### src/rtl/fir_pkg.sv
// fir_pkg: shared FSM state type and accumulator sizing for the FIR sequencer
package fir_pkg;

    typedef enum logic [1:0] {
        IDLE = 2'd0,
        MAC  = 2'd1,
        OUT  = 2'd2
    } state_t;

    // Full-precision products plus log2(TAPS) guard bits so the sum of TAPS products never wraps
    function automatic int acc_width(input int dw, input int taps);
        return 2 * dw + $clog2(taps);
    endfunction

endpackage

### src/rtl/fir_mac_slice.sv
// fir_mac_slice: single-multiplier accumulate, Q-format rescale and saturation to the output width
module fir_mac_slice #(
    parameter int DW = 13,
    parameter int AW = 29
) (
    input  logic                 CLK,
    input  logic                 RST_n,
    input  logic                 clr,
    input  logic                 en,
    input  logic                 last,
    input  logic signed [DW-1:0] xin,
    input  logic signed [DW-1:0] hin,
    output logic signed [DW-1:0] dout
);

    logic signed [2*DW-1:0] prod;
    logic signed [AW-1:0]   sum;
    logic signed [AW-1:0]   shifted;
    logic signed [AW-1:0]   acc;
    logic signed [DW-1:0]   sat;
    logic                   fits;

    // Running sum including this cycle's product, floored back to Q1.(DW-1) and clamped
    always_comb begin
        prod    = xin * hin;
        sum     = acc + AW'(prod);
        shifted = sum >>> (DW - 1);
        fits    = (&shifted[AW-1:DW-1]) || !(|shifted[AW-1:DW-1]);
        sat     = fits ? shifted[DW-1:0] : {shifted[AW-1], {(DW-1){!shifted[AW-1]}}};
    end

    // Accumulator: cleared when a sample is accepted, advanced once per MAC cycle
    always_ff @(posedge CLK or negedge RST_n) begin
        if (!RST_n)
            acc <= '0;
        else if (clr)
            acc <= '0;
        else if (en)
            acc <= sum;
    end

    // Output register: loaded only on the final tap, otherwise holds the last result
    always_ff @(posedge CLK or negedge RST_n) begin
        if (!RST_n)
            dout <= '0;
        else if (en && last)
            dout <= sat;
    end

endmodule

### src/rtl/fir_seq_ctrl.sv
// fir_seq_ctrl: sequential FIR filter, one tap per cycle, with coefficient RAM, flush and output handshake
module fir_seq_ctrl
    import fir_pkg::*;
#(
    parameter int DATA_WIDTH = 13,
    parameter int TAPS       = 8
) (
    input  logic                          CLK,
    input  logic                          RST_n,
    input  logic signed [DATA_WIDTH-1:0]  DIN,
    input  logic                          DIN_VALID,
    output logic                          DIN_READY,
    input  logic                          COEF_WE,
    input  logic [$clog2(TAPS)-1:0]       COEF_ADDR,
    input  logic signed [DATA_WIDTH-1:0]  COEF_DATA,
    input  logic                          FLUSH,
    output logic signed [DATA_WIDTH-1:0]  DOUT,
    output logic                          DOUT_VALID,
    input  logic                          DOUT_READY,
    output logic                          BUSY
);

    localparam int KW = $clog2(TAPS);
    localparam int AW = acc_width(DATA_WIDTH, TAPS);

    state_t                        state;
    state_t                        nstate;
    logic [KW-1:0]                 k;
    logic signed [DATA_WIDTH-1:0]  x [TAPS];
    logic signed [DATA_WIDTH-1:0]  h [TAPS];
    logic                          idle;
    logic                          accept;
    logic                          in_mac;
    logic                          last;

    assign idle       = (state == IDLE);
    assign in_mac     = (state == MAC);
    assign DIN_READY  = idle && !FLUSH;
    assign accept     = DIN_VALID && DIN_READY;
    assign last       = in_mac && (k == KW'(TAPS - 1));
    assign DOUT_VALID = (state == OUT);
    assign BUSY       = !idle;

    // Next-state: accept -> MAC for TAPS cycles -> OUT until downstream takes the result
    always_comb begin
        nstate = state;
        case (state)
            IDLE:    nstate = accept ? MAC : IDLE;
            MAC:     nstate = last ? OUT : MAC;
            OUT:     nstate = DOUT_READY ? IDLE : OUT;
            default: nstate = IDLE;
        endcase
    end

    // State register
    always_ff @(posedge CLK or negedge RST_n) begin
        if (!RST_n)
            state <= IDLE;
        else
            state <= nstate;
    end

    // Tap counter selects which x/h pair feeds the multiplier
    always_ff @(posedge CLK or negedge RST_n) begin
        if (!RST_n)
            k <= '0;
        else if (accept)
            k <= '0;
        else if (in_mac)
            k <= k + KW'(1);
    end

    // Delay line: flush wins over a new sample and only acts while idle
    always_ff @(posedge CLK or negedge RST_n) begin
        if (!RST_n) begin
            for (int i = 0; i < TAPS; i++) x[i] <= '0;
        end else if (idle && FLUSH) begin
            for (int i = 0; i < TAPS; i++) x[i] <= '0;
        end else if (accept) begin
            x[0] <= DIN;
            for (int i = 1; i < TAPS; i++) x[i] <= x[i-1];
        end
    end

    // Coefficients are writable only while idle; addresses past the last tap match nothing
    always_ff @(posedge CLK or negedge RST_n) begin
        if (!RST_n) begin
            for (int i = 0; i < TAPS; i++) h[i] <= '0;
        end else if (idle && COEF_WE) begin
            for (int i = 0; i < TAPS; i++)
                if (COEF_ADDR == KW'(i)) h[i] <= COEF_DATA;
        end
    end

    fir_mac_slice #(
        .DW (DATA_WIDTH),
        .AW (AW)
    ) u_mac (
        .CLK   (CLK),
        .RST_n (RST_n),
        .clr   (accept),
        .en    (in_mac),
        .last  (last),
        .xin   (x[k]),
        .hin   (h[k]),
        .dout  (DOUT)
    );

endmodule

### config.mk
export PLATFORM = asap7
export DESIGN_NAME = fir_seq_ctrl
export DESIGN_NICKNAME = d
export VERILOG_FILES = /design/src/rtl/fir_pkg.sv /design/src/rtl/fir_mac_slice.sv /design/src/rtl/fir_seq_ctrl.sv
export SDC_FILE = /design/constraint.sdc
export NUM_CORES = 1
export LEC_CHECK = 0
export ABC_AREA = 1
export BUFFER_PORTS_ARGS = -buffer_cell BUFx2_ASAP7_75t_R
export CAP_MARGIN = 40
export CORE_MARGIN = 1
export CORE_UTILIZATION = 60
export CORNER = BC
export CTS_BUF_LIST = BUFx16f_ASAP7_75t_R
export DETAILED_ROUTE_END_ITERATION = 6
export GPL_TIMING_DRIVEN = 0
export HOLD_SLACK_MARGIN = 3.0
export PLACE_DENSITY_LB_ADDON = 0.15
export SYNTH_ARGS = -nofsm -noshare
export SYNTH_HDL_FRONTEND = slang
export SYNTH_SLANG_ARGS = --single-unit
### constraint.sdc
# times in ps, capacitances in fF
create_clock -name CLK -period 1230 [get_ports CLK]
set_input_delay 307.5 -clock CLK [delete_from_list [all_inputs] [get_ports CLK]]
set_output_delay 307.5 -clock CLK [all_outputs]
set_load 5 [all_outputs]
==> impl_metrics.py, run 1 <==
metrics = {
    "synthesis": {
        "yosysTopAreaCell": "DFFASRHQNx1",
        "ys_types": 37,
        "ys_seq_elements": 255,
        "ys_seq_area_share_pct": 31.15,
        "synth_top_cell_area_share_pct": 31.15,
        "yosys_warnings": 1,
        "avgSynthCellArea_um2": 0.1267,
        "syn_inst": 2449,
        "synthTopCellsByArea": "DFFASRHQNx1 31%, FAx1 12%, INVx1 7.5%",
        "synthesis.area_um2": 310.3,
    },
    "setup_path": {
        "worst-setup-path-type": "register to register",
        "critPathMaxStageDelay_ps": 135,
        "cp_num_buf_inv": 8,
        "arrival_ps": 1037,
        "crit_path_end_kind": "register",
        "worst_setup_path_start_kind": "register",
        "required_ps": 1272,
        "crit_family": "adder cells",
        "critPathSlowestCell": "FAx1",
        "crit_top_cell": "FAx1",
        "cp_max_fo": 10,
    },
    "sta": {
        "worstMarginPinSlew_ps": 222.9,
        "fin_crit_sh_pct": 80.89,
        "slew_headroom_pct": 30.33,
        "fmax_ghz": 1.005,
        "drv_slew": 0,
        "rsz0062_at_grt": "no",
        "hold_viol": 0,
        "setup_viol": 0,
        "fin_crit_ps": 994.9,
        "skew_ps": 8.282,
        "tns_ps": 0,
    },
    "cells_and_area": {
        "final_util_pct": 66.52,
        "fin_nets": 2990,
        "drive_gt1_share_pct": 22.70,
        "design_area_um2": 338.1,
        "diodes": 0,
        "areaGrowthSynthToFinish_pct": 8.950,
    },
    "placement": {
        "finalWeightedCongestion": 0.6179,
        "postPlaceCellArea_um2": 330.9,
        "port_buffers": 50,
        "place_hpwl_mm": 5.619,
    },
    "routing": {
        "wire_per_inst_um": 2.368,
        "vias_per_cell": 7.501,
        "num_vias": 22130,
        "dr.pass1.iters": 6,
        "drtIter0Drc": 666,
        "ant_nets": 0,
        "routed_wl_mm": 6.985,
        "drcViolationCount": 0,
    },
    "floorplanning": {
        "row_count": 83,
        "dieArea_um2": 612.2,
        "ioPinCount": 51,
        "fp.dieW_um": 24.74,
        "start_util_pct": 61.06,
        "die_h_um": 24.74,
        "core_um2": 508.3,
    },
    "cts": {
        "clkSlewWorstSetupHoldPaths_ps": 14,
        "cts-root-buf": "BUFx16f",
        "clockBufferDepth": 3,
        "ctsResizeCount": 0,
        "clk_latency_ps": 60,
        "cts_tree": "done",
        "cts_setup_buffers": 0,
        "cts_hold_buf": 0,
        "clock-sinks": 255,
        "cts_buffers": 16,
        "h-tree-depth": 1,
    },
    "global_route": {
        "overflow": 0,
        "grtUsageTotal_pct": 13.88,
        "grt_pass1_wl_mm": 10.92,
        "grt_start_max_net_pins": 80,
        "grt_pass1_vias": 20240,
    },
    "job": {
        "drv_cap": 0,
    },
    "min_path": {
        "hold_class": "register to register",
    },
    "status": {
        "status": "finished, final reports clean",
    },
}
## cell type report
class                   instances  area, µm²
well taps                     166      4.841
tie cells                     255      11.15
multi-input cells            1524      179.0
fillers                      2739      170.2
inverters                     538      23.68
clock buffers                  16      5.132
repair buffers                 53      4.651
plain buffers                 131      10.92
flip-flops and latches        255      96.67
clock inverters                12      2.041
## registers in the layout, indices dropped and copies added, names as in the netlist
signal      cells
h             104
x             104
k               3
state           2
u_mac.acc      29
u_mac.dout     13
## worst register-to-register path: cells and delay by family (launching register included)
kind | cells | stage delay (ps)
adders and majority gates | 5 | 357
AOI/OAI and AO/OA | 9 | 194
buffers and inverters | 8 | 178
and+or+nand+nor | 9 | 139
xor gates and xnor gates | 2 | 69
DFF | 1 | 44
## cell usage in the layout (no fill, tap or decap), drive strengths merged
cell,instances
AND2,124
AND3,30
AND4,1
AO21,141
AO22,3
AO221,26
AO32,133
AOI21,73
AOI22,3
AOI221,2
BUF,200
CKINVDC,4
DFFASRHQN,255
FA,181
INV,546
MAJ,8
NAND2,196
NAND3,8
NOR2,246
NOR3,6
OA21,115
OA211,6
OA22,10
OAI21,76
OR2,7
OR3,1
TIEHI,255
XNOR2,19
XOR2,109
## path summary, 6_finish.rpt
| kind | start | end | cells after the start | slack, ps |
|---|---|---|---|---|
| worst max-delay path | k[0] | u_mac.dout[2] | 33 | 235 |
| worst min-delay path | x[4] | x[4] | 2 | 46 |
| worst max register to register | k[0] | u_mac.dout[2] | 33 | 235 |
| worst min register to register | x[4] | x[4] | 2 | 46 |
| max in group asynchronous | RST_n | x[67] | 2 | 825 |
| min in group asynchronous | RST_n | u_mac.acc[24] | 1 | 253 |
## per-stage QoR
step	setup WS (ps)	hold slack, ps	cells
2_1_floorplan	352.7	44.32	2703
3_3_place_gp	244.0	45.53	2919
3_5_place_dp	246.3	45.93	2922
4_1_cts	242.6	46.25	2950
5_1_grt	194.3	47.51	2950
6_report	235.1	46.21	2950
## cells in the mapped netlist, drive strengths merged
| cell | number |
|---|---|
| AO221 | 26 |
| OR2 | 7 |
| AO21 | 141 |
| FA | 181 |
| NOR2 | 246 |
| AOI22 | 3 |
| OA211 | 6 |
| AOI21 | 73 |
| DFFASRHQN | 255 |
| BUF | 131 |
| OA22 | 10 |
| TIEHI | 1 |
| AO22 | 3 |
| OR3 | 1 |
| AND4 | 1 |
| NOR3 | 6 |
| AOI221 | 2 |
| OAI21 | 76 |
| AO32 | 133 |
| INV | 538 |
| XNOR2 | 19 |
| NAND3 | 8 |
| AND3 | 30 |
| AND2 | 124 |
| XOR2 | 109 |
| NAND2 | 196 |
| OA21 | 115 |
| MAJ | 8 |
## metal layers
metal,up-vias,track usage [%],wire length (µm),part of all wire [%]
M6,2,0.03036,1,0.014
M2,12510,33.81,2330,33
M5,2,1.809,136,1.9
M4,112,2.687,941,13
M7,-,0.01824,1,0.014
M3,1796,29.42,3574,51
M1,7704,-,-,-
## kinds of logic after synthesis
group,synth area share [%]
buffers and inverters,11.15
AND/OR/NAND/NOR,18.15
AO/OA/AOI/OAI,20.67
flip-flops,31.15
adder cells (fa/ha/maj),12.24
XOR/XNOR,6.615
other,0.01410
Power of run 1 is left out: the tool's default activity adds up to more than one toggle a clock period on the data nets, which glitch-free logic cannot reach.
==> run 2: changes to the inputs <==
- CORE_UTILIZATION: 60 -> 58
- clock period: 1230 -> 830 ps (I/O delays scaled with it)
==> run 2 against run 1 <==
  * Die area is 3.2% higher
  * Register-to-register slack got worse by 220 ps
  * Fmax is 22% higher
==> impl_metrics.py, run 2 (same netlist as run 1, synthesis figures left out) <==
metrics = {
    "status": {
        "status": "finished, final reports clean",
    },
    "floorplanning": {
        "core_um2": 529.2,
        "ioPinCount": 51,
        "dieArea_um2": 631.5,
        "start_util_pct": 58.64,
        "fp.dieW_um": 25.13,
        "row_count": 85,
        "die_h_um": 25.13,
    },
    "routing": {
        "wl_m2_mm": 2.260,
        "wire_per_inst_um": 2.362,
        "ant_nets": 0,
        "drcViolationCount": 0,
        "vias_per_cell": 7.403,
        "routed_wl_mm": 7.152,
        "dr.pass1.iters": 6,
        "wl_m3_mm": 3.810,
        "num_vias": 22420,
        "drtIter0Drc": 615,
        "wl_m4_um": 944,
    },
    "cells_and_area": {
        "mostFrequentLayoutCells": "526 x INVx1, 255 x DFFASRHQNx1, 255 x TIEHIx1, 232 x NOR2x1, 188 x NAND2x1",
        "layout_commonest_cell": "INVx1",
        "top_regs": "h (104), x (104), u_mac.acc (29)",
        "fin_nets": 3064,
        "areaGrowthSynthToFinish_pct": 12.00,
        "diodes": 0,
        "register_area_um2": 96.67,
        "drive_gt1_share_pct": 25.33,
        "multi_input_area_um2": 179.9,
        "fill_cells": 2734,
        "design_area_um2": 347.6,
    },
    "global_route": {
        "grt_start_max_net_pins": 90,
        "grt_pass1_wl_mm": 11.10,
        "grtUsageTotal_pct": 13.62,
        "grt_pass1_vias": 20470,
        "overflow": 0,
    },
    "sta": {
        "fin_crit_ps": 817.0,
        "slew_headroom_pct": 45.10,
        "fin_crit_sh_pct": 98.43,
        "worst_slack_ps": 13.03,
        "hold_viol": 0,
        "setup_viol": 0,
        "rsz0062_at_grt": "yes",
        "drv_slew": 0,
        "worstMarginPinSlew_ps": 175.7,
        "skew_ps": 9.561,
        "tns_ps": 0,
        "fmax_ghz": 1.224,
    },
    "min_path": {
        "hold_class": "register to register",
    },
    "setup_path": {
        "crit_path_end_kind": "register",
        "critPathSlowestCell": "FAx1",
        "r2r_setup_slack_ps": 13,
        "crit_top_cell": "FAx1",
        "critPathMaxStageDelay_ps": 58,
        "required_ps": 872,
        "cp_max_fo": 8,
        "crit_family": "adder cells",
        "cp_num_buf_inv": 13,
        "arrival_ps": 859,
        "worst-setup-path-type": "register to register",
        "worst_setup_path_start_kind": "register",
    },
    "cts": {
        "clock-sinks": 255,
        "h-tree-depth": 1,
        "cts-root-buf": "BUFx16f",
        "cts_buffers": 16,
        "clk_latency_ps": 62,
        "clockBufferDepth": 3,
        "clkSlewWorstSetupHoldPaths_ps": 15,
        "cts_tree": "done",
        "cts_hold_buf": 0,
    },
    "placement": {
        "dp_slack_ps": -114.4,
        "finalWeightedCongestion": 0.6034,
        "place_hpwl_mm": 5.578,
        "postPlaceCellArea_um2": 332.0,
        "port_buffers": 50,
    },
    "job": {
        "drv_cap": 0,
    },
}
run 2: changes by cell type in the layout (fill, tap and decap cells not counted), moves of 7 or more:
cell     previous run  this run
BUFx3              11        82
BUFx2             154       130
BUFx12f             2         9
BUFx6f              9        21
INVx2               8        18
run 2: what timing repair did:
action | in CTS | in global routing
pin swaps | 35 | 66
cloned | 2 | 2
resized for setup | 40 | 33
setup buffers | 24 | 47
endpoints found under the setup margin | 21 | 13
run 2: routing by layer:
| metal | GRT usage [%] | share of wire, % | up-vias |
|---|---|---|---|
| M7 | 0 | 0 | - |
| M6 | 0 | 0 | 0 |
| M5 | 1.732 | 1.9 | 0 |
| M4 | 2.347 | 13 | 113 |
| M3 | 29.89 | 53 | 1768 |
| M2 | 32.12 | 32 | 12680 |
| M1 | - | - | 7855 |
run 2: area by class of cell:
type | count | area share, %
Timing Repair Buffer | 128 | 3.310
Clock inverter | 12 | 0.4195
Buffer | 130 | 3.746
Multi-Input combinational cell | 1524 | 51.76
Sequential cell | 255 | 27.81
Tap cell | 170 | 1.426
Tie cell | 255 | 3.209
Clock buffer | 16 | 1.477
Inverter | 538 | 6.838
run 2: metrics by stage:
stage                     cells  util [%]  hold WS, ps
after floorplan            2703         -        44.32
after global placement     2923     62.55        45.06
after detailed placement   2926     62.74        45.77
after CTS                  2980     64.65        38.93
after global routing       3028     65.68        45.62
final                      3028     65.68        42.63
run 2: final timing paths:
path | cells past startpoint | startpoint | end
setup / recovery | 37 | k[0] | u_mac.dout[3]
hold / removal | 2 | x[43] | x[30]
setup reg to reg | 37 | k[0] | u_mac.dout[3]
hold reg to reg | 2 | x[43] | x[30]
max in group asynchronous | 3 | RST_n | u_mac.acc[3]
min in group asynchronous | 1 | RST_n | h[98]
run 2: tightest hold or removal path, stage by stage (launching register included):
cell         delay (ps)
DFFASRHQNx1          38
INVx1                 9
AO32x1               17
Power of run 2 is left out for the same reason.
